File: src/rtl/regfile_access_sequencer.sv
// Sequences one register-file operation: read two operands, hand them to an
// execution unit, wait for the result and optionally write it back.
module regfile_access_sequencer #(
  parameter int bits              = 8,
  parameter int array_select_size = 2
) (
  input  logic                         clk,
  input  logic                         rst,
  input  logic                         req_valid,
  output logic                         req_ready,
  input  logic [array_select_size-1:0] req_src_a,
  input  logic [array_select_size-1:0] req_src_b,
  input  logic [array_select_size-1:0] req_dst,
  input  logic                         req_wb,
  output logic                         ra_R_W,
  output logic [array_select_size-1:0] ra_select,
  output logic [bits-1:0]              ra_d,
  input  logic [bits-1:0]              ra_q,
  output logic                         op_valid,
  input  logic                         op_ready,
  output logic [bits-1:0]              op_a,
  output logic [bits-1:0]              op_b,
  input  logic                         res_valid,
  input  logic [bits-1:0]              res_data,
  output logic                         done,
  output logic                         busy
);

  localparam logic [2:0] IDLE     = 3'd0;
  localparam logic [2:0] READ_A   = 3'd1;
  localparam logic [2:0] READ_B   = 3'd2;
  localparam logic [2:0] ISSUE    = 3'd3;
  localparam logic [2:0] WAIT_RES = 3'd4;
  localparam logic [2:0] WRITE    = 3'd5;

  logic [2:0]                   state_reg, state_next;
  logic [array_select_size-1:0] src_a_reg, src_b_reg, dst_reg;
  logic                         wb_reg;
  logic [bits-1:0]              op_a_reg, op_b_reg, result_reg;

  // A result arriving together with the operand handshake skips WAIT_RES.
  always_comb begin
    state_next = state_reg;
    case (state_reg)
      IDLE:     if (req_valid) state_next = READ_A;
      READ_A:   state_next = READ_B;
      READ_B:   state_next = ISSUE;
      ISSUE:    if (op_ready) state_next = res_valid ? WRITE : WAIT_RES;
      WAIT_RES: if (res_valid) state_next = WRITE;
      WRITE:    state_next = IDLE;
      default:  state_next = IDLE;
    endcase
  end

  always_ff @(posedge clk) begin
    if (rst) begin
      state_reg  <= IDLE;
      src_a_reg  <= '0;
      src_b_reg  <= '0;
      dst_reg    <= '0;
      wb_reg     <= 1'b0;
      op_a_reg   <= '0;
      op_b_reg   <= '0;
      result_reg <= '0;
    end else begin
      state_reg <= state_next;
      if (state_reg == IDLE && req_valid) begin
        src_a_reg <= req_src_a;
        src_b_reg <= req_src_b;
        dst_reg   <= req_dst;
        wb_reg    <= req_wb;
      end
      if (state_reg == READ_A) op_a_reg <= ra_q;
      if (state_reg == READ_B) op_b_reg <= ra_q;
      if ((state_reg == ISSUE && op_ready && res_valid) ||
          (state_reg == WAIT_RES && res_valid))
        result_reg <= res_data;
    end
  end

  // Outputs decode from the registered state only, so a reset raised during
  // WRITE still lets that cycle's write strobe through.
  always_comb begin
    ra_select = '0;
    case (state_reg)
      READ_A:  ra_select = src_a_reg;
      READ_B:  ra_select = src_b_reg;
      WRITE:   ra_select = dst_reg;
      default: ra_select = '0;
    endcase
  end

  assign req_ready = (state_reg == IDLE);
  assign busy      = (state_reg != IDLE);
  assign op_valid  = (state_reg == ISSUE);
  assign done      = (state_reg == WRITE);
  assign ra_R_W    = (state_reg == WRITE) && wb_reg;
  assign ra_d      = result_reg;
  assign op_a      = op_a_reg;
  assign op_b      = op_b_reg;

endmodule

File: config.mk
export PLATFORM = asap7
export DESIGN_NAME = regfile_access_sequencer
export DESIGN_NICKNAME = d
export VERILOG_FILES = /design/src/rtl/regfile_access_sequencer.sv
export SDC_FILE = /design/constraint.sdc
export NUM_CORES = 1
export LEC_CHECK = 0
export ABC_AREA = 1
export BUFFER_PORTS_ARGS = -buffer_cell BUFx2_ASAP7_75t_R
export CAP_MARGIN = 30
export CORE_AREA = 1 1 6.7 9.7
export CORNER = TC
export DETAILED_ROUTE_END_ITERATION = 10
export DIE_AREA = 0 0 7.7 10.7
export PLACE_DENSITY = 0.91
export SYNTH_ARGS = -nofsm -noshare
export SYNTH_HDL_FRONTEND = slang
export SYNTH_SLANG_ARGS = --single-unit
File: constraint.sdc
# times in ps, capacitances in fF
create_clock -name clk -period 330 [get_ports clk]
set_input_delay 66 -clock clk [delete_from_list [all_inputs] [get_ports clk]]
set_output_delay 66 -clock clk [all_outputs]
set_load 1 [all_outputs]
==> run_results.csv, run 1 <==
group,metric,value,unit
power,pwr-share-clk,0.176,
yosys,yosys_warnings,1,
yosys,synth_ff_type,"DFFHQNx1_ASAP7_75t_R",
yosys,synth_top_cell_area_share,0.410,
setup_path,critical-path-max-stage-delay,81,ps
final_layout,post-route-util,0.645,
route,route.detailed.drc,0,
placed_design,gp_routability_congestion,0.534,
timing,fin_crit,318,ps
power,seq_power_share,0.430,
power,power_per_standard_cell_area,13500,nW/µm²
yosys,post_synthesis_sequential_area_ratio,0.410,
setup_path,worstSetupPathType,"reg2out",
setup_path,crit_fanout,10,
grt,maximum_number_of_pins_on_one_net_before_global_route_repair,20,
timing,final.period_utilization,0.965,
yosys,ys_top_cells_by_area,"DFFHQNx1_ASAP7_75t_R, OA21x2_ASAP7_75t_R, AOI21x1_ASAP7_75t_R",
cts,clk_latency,52,ps
timing,maxClockFrequency,3.14,GHz
setup_path,capturing_element_type_of_the_critical_path,"output pin",
cts,cts_buffers,5,
placed_design,dpl.hpwl,363,µm
grt,grt_first_pass_wirelength,735,µm
die,die-area,82.4,µm²
min_path,min_from,"req_wb",
cts,postCtsHoldBufs,0,
power,p_int,0.274,mW
setup_path,cp.arrival,252,ps
cts,cts_buffer_depth,2,
yosys,ys_top_cells_by_count,"OA21x2_ASAP7_75t_R, DFFHQNx1_ASAP7_75t_R, INVx1_ASAP7_75t_R",
run,timing.max_cap.violations,0,
setup_path,worst_path_max_delay_cell,"DFFHQNx2_ASAP7_75t_R",
route,wl_per_cell,1.43,µm
placed_design,port_buffers,58,
setup_path,timing.critical_path.cells,"INVx4, AND3x1, INVx3, NOR2x1, OR3x1, BUFx2",
grt,gr-total-overflow,0,
power,proportion_of_power_drawn_by_combinational_gates,0.394,
grt,grt.total_usage,0.0697,
setup_path,timing.critical_path.from_type,"register",
cts,ctsHtreeMaxLevel,2,
timing,tightestPinTransition,102,ps
final_layout,multi_input_area,11.5,µm²
min_path,timing.hold.worst.class,"in2reg",
die,pin_count,59,
setup_path,critPathTopFamily,"flip-flops",
route,drt_pass1_iterations,2,
grt,grt_pass1_vias,1724,
final_layout,share_of_cells_above_drive_strength_1,0.518,
die,placement_rows,31,
yosys,syn_nets,210,
setup_path,crit-reg2reg-launch,"state_reg[0]",
final_layout,design.final.nets,272,
yosys,synth.cell_area,24.2,µm²
die,starting_density_of_the_core,0.509,
power,switching_share,0.337,
route,detailedRoute.firstIterationViolations,15,
die,core_region_area,47.5,µm²
cts,clk_pin_slew_worst_paths,34,ps
setup_path,critical_path.reg2reg.endpoint,"ra_d[7]",
route,final_antenna_net_count,0,
cts,cts_tree,"done",
route,vias_after_detailed_routing,1721,
route,drt-total-wl,439,µm
yosys,ys_ff_latch,34,
timing,timing_hold_violations_final,0,
yosys,ys_async_sr_fraction,0,
yosys,synth_largest_area_cell,"DFFHQNx1_ASAP7_75t_R",
cts,root_buffer_cell,"BUFx2_ASAP7_75t_R",
min_path,count_of_cells_along_the_worst_hold_path,3,
final_layout,regArea,9.96,µm²
route,route.detailed.vias_per_inst,5.61,
setup_path,critical_path_buf_inv_count,3,
power,power.net_switching,0.140,mW
final_layout,fill_cells,257,
min_path,hold_path_end,"wb_reg",
timing,grt_setup_unrepaired,"false",
final_layout,n_antenna_cell,0,
final_layout,flow.area_growth_from_synthesis,26.7,%
setup_path,timing.critical_path.required,264,ps
yosys,syn_area_per_cell,0.133,µm²
yosys,yosys.cell_types.count,22,
power,p_leak,27.8,nW
timing,setup_tns,0,ps
setup_path,r2r_cells,7,
yosys,postSynthCellCount,182,
die,height_of_the_die,10.7,µm
yosys,yosys.cell_count.top_type,"OA21x2_ASAP7_75t_R",
timing,setup_violations_final,0,
die,die_width,7.70,µm
timing,finClkSkew,5.22,ps
cts,clkSinkCount,34,
timing,timing.max_slew.rel_slack,0.682,
setup_path,launch_point_of_the_worst_path,"state_reg[0]",
power,irDropWorstVdd,6710,µV
outcome,outcome,"finished clean",
setup_path,r2r_setup_slack,49,ps
timing,report.final.slew_viol_count,0,
-- cells by family after synthesis --
kind of cell           after synthesis  share of synthesized area
AOI/OAI and AO/OA                   67                      0.304
buffers and inverters               46                      0.113
DFF                                 34                      0.410
and+or+nand+nor                     35                      0.172
-- timing repair --
item	in CTS	in global routing
setup buffers	0	2
resized for setup	1	4
setup endpoints to repair	2	2
-- final cells by class --
type | instances | share of cell area
Tap cell | 62 | 0.0590
Timing Repair Buffer | 63 | 0.152
Inverter | 38 | 0.0643
Clock buffer | 8 | 0.0233
Multi-Input combinational cell | 102 | 0.376
Sequential cell | 34 | 0.325
-- stage by stage --
stage	total power [mW]	hold slack, ps	setup slack [ps]	instances	cell area, µm²
floorplan	0.306	51.4	58.8	182	24.2
global placement	0.342	52.7	60.1	297	29.7
detailed placement	0.344	53.2	55.9	297	29.7
CTS	0.412	32.5	0.987	305	30.4
global route	0.429	28.5	0.945	307	30.6
finish	0.414	33.2	11.6	307	30.6
-- power by group through the flow --
| stage | registers, mW | clock network (mW) | logic [mW] |
|---|---|---|---|
| 2_1_floorplan | 0.183 | 0 | 0.123 |
| 3_3_place_gp | 0.184 | 0 | 0.158 |
| 3_5_place_dp | 0.184 | 0 | 0.159 |
| 4_1_cts | 0.179 | 0.0732 | 0.160 |
| 5_1_grt | 0.179 | 0.0771 | 0.173 |
| 6_report | 0.178 | 0.0729 | 0.163 |
-- worst min-delay path, delay by kind of cell --
family	cells	cell delay [ps]
AOI/OAI and AO/OA	2	20
buffers and inverters	1	16
-- cell usage in the layout, fill, tap and decap left out, types with 2 or more instances in the layout --
master	count
OAI21x1_ASAP7_75t_R	11
OR3x1_ASAP7_75t_R	2
NOR2x2_ASAP7_75t_R	3
BUFx4f_ASAP7_75t_R	3
INVx2_ASAP7_75t_R	3
NOR2x1_ASAP7_75t_R	8
AND3x1_ASAP7_75t_R	7
DFFHQNx1_ASAP7_75t_R	31
BUFx3_ASAP7_75t_R	5
INVx3_ASAP7_75t_R	2
BUFx2_ASAP7_75t_R	63
AOI21x1_ASAP7_75t_R	17
NAND2x2_ASAP7_75t_R	2
INVx1_ASAP7_75t_R	30
OA21x2_ASAP7_75t_R	37
DFFHQNx2_ASAP7_75t_R	3
NAND3x1_ASAP7_75t_R	9
NOR3x1_ASAP7_75t_R	2
-- worst max-delay path by stage --
stage	to	slack, ps	depth (start not counted)
6_report	ra_select[1]	12	6
5_1_grt	ra_select[0]	0.9	6
4_1_cts	ra_select[0]	1	6
3_5_place_dp	ra_d[0]	56	6
3_3_place_gp	ra_d[0]	60	6
2_1_floorplan	ra_select[0]	59	6
-- metal layers --
layer  global-route usage  wire length [µm]  share of wire
M7                      0                 0              0
M5                 0.0255                19          0.043
M6                      0                 0              0
M2                  0.122               142           0.32
M3                  0.148               218           0.50
M4                 0.0436                60           0.14
Note: power is estimated with default switching activity, not from simulation.
==> inputs of run 2 (changes only) <==
- CORE_AREA: 1 1 6.7 9.7 -> 1 1 7 10.1
- DIE_AREA: 0 0 7.7 10.7 -> 0 0 8 11.1
- PLACE_DENSITY: 0.91 -> 0.88
- clock period: 330 -> 290 ps (I/O delays scaled with it)
==> run 2 against run 1 <==
  * Sequential share of layout area decreased by 1.3 points
  * The flow now finishes with violations (negative setup slack)
  * Clock skew down 2.2 ps
  * Largest power group is now combinational cells
  * Combinational power is 29% higher
  * Sequential power rose by 13%
  * Sequential cell count stayed put
  * Critical path depth is the same
  * Non-clock buffer count rose by 11
  * Die area increased by 7.8%
  * Final cell count grew 4.9%
  * Power is 17% higher
  * Worst setup slack worse by 20 ps
  * Utilization is 4.4 points lower
==> run_results.csv, run 2 (synthesis gave the netlist of run 1 again) <==
group,metric,value,unit
outcome,failed_checks,"negative setup slack",
final_layout,share_of_cells_above_drive_strength_1,0.543,
cts,clkSinkCount,34,
setup_path,capturing_element_type_of_the_critical_path,"output pin",
grt,grt_first_pass_wirelength,789,µm
final_layout,mostFrequentLayoutCell,"BUFx2_ASAP7_75t_R",
grt,gr-total-overflow,0,
die,core_region_area,52.9,µm²
die,height_of_the_die,11.1,µm
die,starting_density_of_the_core,0.456,
final_layout,post-route-util,0.601,
power,power_per_standard_cell_area,15200,nW/µm²
cts,cts_buffers,5,
outcome,outcome,"complete, but fails checks",
power,design_power_total,0.484,mW
route,wl_per_cell,1.45,µm
grt,maximum_number_of_pins_on_one_net_before_global_route_repair,20,
cts,cts_tree,"done",
route,route.detailed.drc,0,
setup_path,launch_point_of_the_worst_path,"state_reg[1]",
route,detailedRoute.firstIterationViolations,51,
min_path,timing.hold.worst.class,"in2reg",
power,p_leak,29.8,nW
cts,clk_pin_slew_worst_paths,31,ps
grt,grt.total_usage,0.0688,
die,pin_count,59,
final_layout,design.final.nets,283,
timing,setup_violations_final,2,
cts,ctsHtreeMaxLevel,2,
cts,postCtsHoldBufs,0,
power,switching_share,0.340,
power,p_int,0.320,mW
timing,setup_tns,-14.4,ps
die,placement_rows,33,
setup_path,critical_path_buf_inv_count,3,
setup_path,cp.arrival,240,ps
power,proportion_of_power_drawn_by_combinational_gates,0.436,
placed_design,place.detailed.instances,304,
timing,timing.max_slew.rel_slack,0.770,
setup_path,timing.critical_path.from_type,"register",
route,vias_after_detailed_routing,1763,
setup_path,worst_path_max_delay_cell,"DFFHQNx2_ASAP7_75t_R",
placed_design,gp_routability_congestion,0.527,
setup_path,critPathTopFamily,"flip-flops",
final_layout,most-common-layout-cells,"BUFx2_ASAP7_75t_R, OA21x2_ASAP7_75t_R, DFFHQNx1_ASAP7_75t_R, INVx1_ASAP7_75t_R",
timing,finClkSkew,2.99,ps
power,pwr-share-clk,0.147,
final_layout,final_cells,322,
timing,report.final.slew_viol_count,0,
route,drt-total-wl,467,µm
route,route.detailed.vias_per_inst,5.48,
timing,timing_hold_violations_final,0,
die,die_width,8,µm
power,power.net_switching,0.165,mW
cts,clk_latency,50,ps
setup_path,critical-path-max-stage-delay,72,ps
route,final_antenna_net_count,0,
setup_path,r2r_setup_slack,12,ps
timing,final.period_utilization,1.03,
placed_design,port_buffers,58,
cts,cts_buffer_depth,2,
setup_path,worstSetupPathType,"reg2out",
final_layout,n_antenna_cell,0,
placed_design,dpl.hpwl,370,µm
cts,root_buffer_cell,"BUFx2_ASAP7_75t_R",
power,seq_power_share,0.417,
setup_path,timing.critical_path.cells,"INVx2, AND3x4, INVx5, NOR2x1, OR3x1, BUFx3",
run,timing.max_cap.violations,0,
timing,tightestPinTransition,73.7,ps
route,drt_pass1_iterations,2,
power,irDropWorstVdd,3070,µV
timing,grt_setup_unrepaired,"true",
die,die-area,88.8,µm²
setup_path,timing.critical_path.required,232,ps
timing,post-route-worst-setup-slack,-8.01,ps
min_path,min_from,"req_wb",
timing,maxClockFrequency,3.36,GHz
final_layout,flow.area_growth_from_synthesis,31.6,%
setup_path,crit-reg2reg-launch,"state_reg[0]",
timing,fin_crit,298,ps
grt,grt_pass1_vias,1802,
setup_path,crit_fanout,5,
-- run 2: power groups by stage --
stage	registers (mW)	clock network (mW)	logic [mW]
after global placement	0.209	0	0.183
final	0.202	0.0711	0.211
after floorplan	0.208	0	0.140
after CTS	0.202	0.0716	0.208
after detailed placement	0.209	0	0.186
after global routing	0.203	0.0753	0.221
-- run 2: what timing repair did --
item,CTS,global route
endpoints found under the setup margin,4,2
pin swaps,2,1
hold endpoints to repair,0,0
setup buffers,9,2
resized for setup,11,1
-- run 2: worst paths after layout --
kind | end | cells past startpoint
max | ra_select[0] | 6
min | wb_reg | 3
max reg2reg | ra_d[5] | 8
min reg2reg | wb_reg | 1
-- run 2: stage by stage --
stage	instance area (µm²)	setup WS, ps	hold slack [ps]
final	31.8	-8.01	24.5
after global routing	31.8	-16.7	22.1
after CTS	31.6	-8.68	24.1
after detailed placement	30.0	23.4	53.4
after global placement	30.0	29.1	52.9
after floorplan	24.2	26.8	51.4
-- run 2: final cells by class --
| cell class | count | area [µm²] |
|---|---|---|
| Clock buffer | 7 | 0.510 |
| Clock inverter | 1 | 0.0729 |
| Timing Repair Buffer | 74 | 5.72 |
| Fill cell | 267 | 21.1 |
| Sequential cell | 34 | 9.94 |
| Inverter | 38 | 2.00 |
| Tap cell | 66 | 1.92 |
| Multi-Input combinational cell | 102 | 11.6 |
-- run 2: layer usage --
layer  vias to the layer above  wire (µm)  track usage
M7                           -          0            0
M6                           0          0            0
M5                           0         17       0.0240
M4                          19         60       0.0408
M3                         112        224        0.140
M2                         899        164        0.132
M1                         733          -            -
-- run 2: tightest hold or removal path, stage by stage --
cell and delay [ps]:
BUFx2_ASAP7_75t_R 16, OAI21x1_ASAP7_75t_R 11, AOI21x1_ASAP7_75t_R 8
==> inputs of run 3 (changes only) <==
- CORE_AREA: 1 1 7 10.1 -> 1 1 7.5 10.9
- DIE_AREA: 0 0 8 11.1 -> 0 0 8.5 11.9
- GPL_TIMING_DRIVEN: unset -> 0
- PLACE_DENSITY: 0.88 -> 0.78
- SLEW_MARGIN: unset -> 25
==> run 3 against run 2 <==
  * The run still ends with negative setup slack unresolved
  * Die area is 14% higher
  * Sequential share of layout area down 1.1 points
  * Clock power increased by 23%
  * Clock skew rose by 2.6 ps
  * Highest routed layer unchanged
==> run_results.csv, run 3 (synthesis gave the netlist of run 1 again) <==
group,metric,value,unit
setup_path,capturing_element_type_of_the_critical_path,"output pin",
power,p_leak,31.5,nW
setup_path,timing.critical_path.required,232,ps
route,route.detailed.vias_per_inst,5.34,
grt,gr-total-overflow,0,
route,wl_per_cell,1.45,µm
setup_path,critical_path_buf_inv_count,3,
route,dr_wl_m4,62,µm
setup_path,timing.critical_path.from_type,"register",
setup_path,critical_path.reg2reg.endpoint,"ra_d[4]",
placed_design,place.detailed.instances,311,
setup_path,r2r_cells,9,
route,route.m3.wl,232,µm
placed_design,port_buffers,57,
die,placement_rows,36,
timing,maxClockFrequency,3.36,GHz
final_layout,multi_input_area,11.7,µm²
route,detailedRoute.firstIterationViolations,30,
placed_design,dpl.hpwl,372,µm
cts,cts_buffer_depth,2,
route,drt-total-wl,485,µm
setup_path,crit_fanout,4,
final_layout,design.final.nets,289,
final_layout,regArea,9.96,µm²
final_layout,final_design_area_no_fill,33.0,µm²
min_path,min_from,"req_dst[1]",
cts,postCtsHoldBufs,0,
run,timing.max_cap.violations,0,
final_layout,fill_cells,334,
power,irDropWorstVdd,2840,µV
setup_path,critical-path-max-stage-delay,71,ps
final_layout,mostFrequentLayoutCell,"BUFx2_ASAP7_75t_R",
placed_design,gp_routability_congestion,0.527,
timing,final.period_utilization,1.03,
timing,finClkSkew,5.58,ps
setup_path,r2r_setup_slack,19,ps
timing,grt_setup_unrepaired,"true",
cts,root_buffer_cell,"BUFx2_ASAP7_75t_R",
cts,clkSinkCount,34,
route,routedLengthm2,166,µm
final_layout,share_of_cells_above_drive_strength_1,0.557,
grt,grt_pass1_vias,1799,
timing,timing_hold_violations_final,0,
cts,clk_pin_slew_worst_paths,32,ps
setup_path,critPathTopFamily,"simple AND/OR/NAND/NOR gates",
grt,grt.total_usage,0.0640,
die,pin_count,59,
timing,timing.max_slew.rel_slack,0.795,
die,die-area,101,µm²
placed_design,dpl-instance-area,30.4,µm²
die,die_width,8.50,µm
cts,cts_tree,"done",
cts,ctsHtreeMaxLevel,2,
timing,setup_violations_final,2,
cts,cts_buffers,5,
setup_path,worstSetupPathType,"reg2out",
route,vias_after_detailed_routing,1783,
route,drt_pass1_iterations,3,
timing,fin_crit,298,ps
setup_path,crit-reg2reg-launch,"state_reg[0]",
final_layout,most-common-layout-cells,"BUFx2_ASAP7_75t_R, OA21x2_ASAP7_75t_R, DFFHQNx1_ASAP7_75t_R, INVx1_ASAP7_75t_R, BUFx3_ASAP7_75t_R",
setup_path,timing.critical_path.cells,"INVx2, AND3x4, INVx4, NOR2x1, OR3x1, BUFx3",
min_path,timing.hold.worst.class,"in2reg",
min_path,count_of_cells_along_the_worst_hold_path,3,
cts,clk_latency,52,ps
outcome,failed_checks,"negative setup slack",
setup_path,worst_path_max_delay_cell,"DFFHQNx2_ASAP7_75t_R",
final_layout,final_cells,334,
final_layout,n_antenna_cell,0,
timing,post-route-worst-setup-slack,-7.52,ps
min_path,hold_path_end,"dst_reg[1]",
die,starting_density_of_the_core,0.387,
timing,report.final.slew_viol_count,0,
grt,maximum_number_of_pins_on_one_net_before_global_route_repair,11,
timing,tightestPinTransition,65.6,ps
grt,grt_first_pass_wirelength,799,µm
power,power_per_standard_cell_area,15600,nW/µm²
die,height_of_the_die,11.9,µm
setup_path,cp.arrival,240,ps
outcome,outcome,"complete, but fails checks",
route,route.detailed.drc,0,
die,core_region_area,62.5,µm²
final_layout,flow.area_growth_from_synthesis,36.6,%
route,final_antenna_net_count,0,
-- run 3: cell count changes in the layout (fill, tap and decap cells not counted), sizes merged --
cell	before	now
INV	39	38
BUF	81	88
-- run 3: where the power goes --
| group | internal, mW | total [mW] | switching [mW] |
|---|---|---|---|
| sequential | 0.187 | 0.202 | 0.0145 |
| combinational | 0.117 | 0.224 | 0.107 |
| clock | 0.0415 | 0.0875 | 0.0460 |
| total | 0.346 | 0.513 | 0.167 |
-- run 3: layout make-up --
class / instances / area share
buffer: 6 / 0.0199
timing repair buffer: 74 / 0.175
sequential: 34 / 0.302
multi-input combinational: 102 / 0.356
clock buffer: 8 / 0.0230
tap: 72 / 0.0636
inverter: 38 / 0.0610
-- run 3: how the worst max path moves through the flow --
stage | start | end | slack (ps) | cells after the start
5_1_grt | state_reg[1] | ra_select[1] | -20 | 6
3_3_place_gp | state_reg[0] | ra_select[1] | -10 | 7
2_1_floorplan | state_reg[0] | ra_select[0] | 27 | 6
3_5_place_dp | state_reg[0] | ra_select[1] | -11 | 7
6_report | state_reg[1] | ra_select[0] | -8 | 6
4_1_cts | state_reg[1] | ra_select[1] | -8 | 6
-- run 3: what timing repair did --
item                       in CTS  in global routing
setup buffers                  12                  5
setup endpoints to repair       2                  5
pin swaps                       1                  3
gates resized for setup        15                  2
-- run 3: per-stage QoR --
stage          setup WS [ps]  power (mW)  utilization  TNS, ps  hold WS, ps
2_1_floorplan           26.8       0.349            -        0         51.4
3_3_place_gp           -9.81       0.393        0.487    -18.2         52.8
3_5_place_dp           -11.0       0.396        0.487    -20.7         53.5
4_1_cts                -7.50       0.504        0.520    -18.7         23.4
5_1_grt                -19.7       0.533        0.528    -44.1         19.2
6_report               -7.52       0.513        0.528    -14.9         24.2
-- run 3: metal layers --
metal	share of wire	up-vias	GRT usage
M4	0.13	20	0.0396
M1	-	745	-
M6	0	0	0
M7	0	-	0
M2	0.34	925	0.121
M5	0.047	0	0.0232
M3	0.48	93	0.130
-- run 3: tightest hold or removal path, stage by stage --
cell                 delay [ps]
BUFx2_ASAP7_75t_R            16
OAI21x1_ASAP7_75t_R          12
AOI21x1_ASAP7_75t_R           8
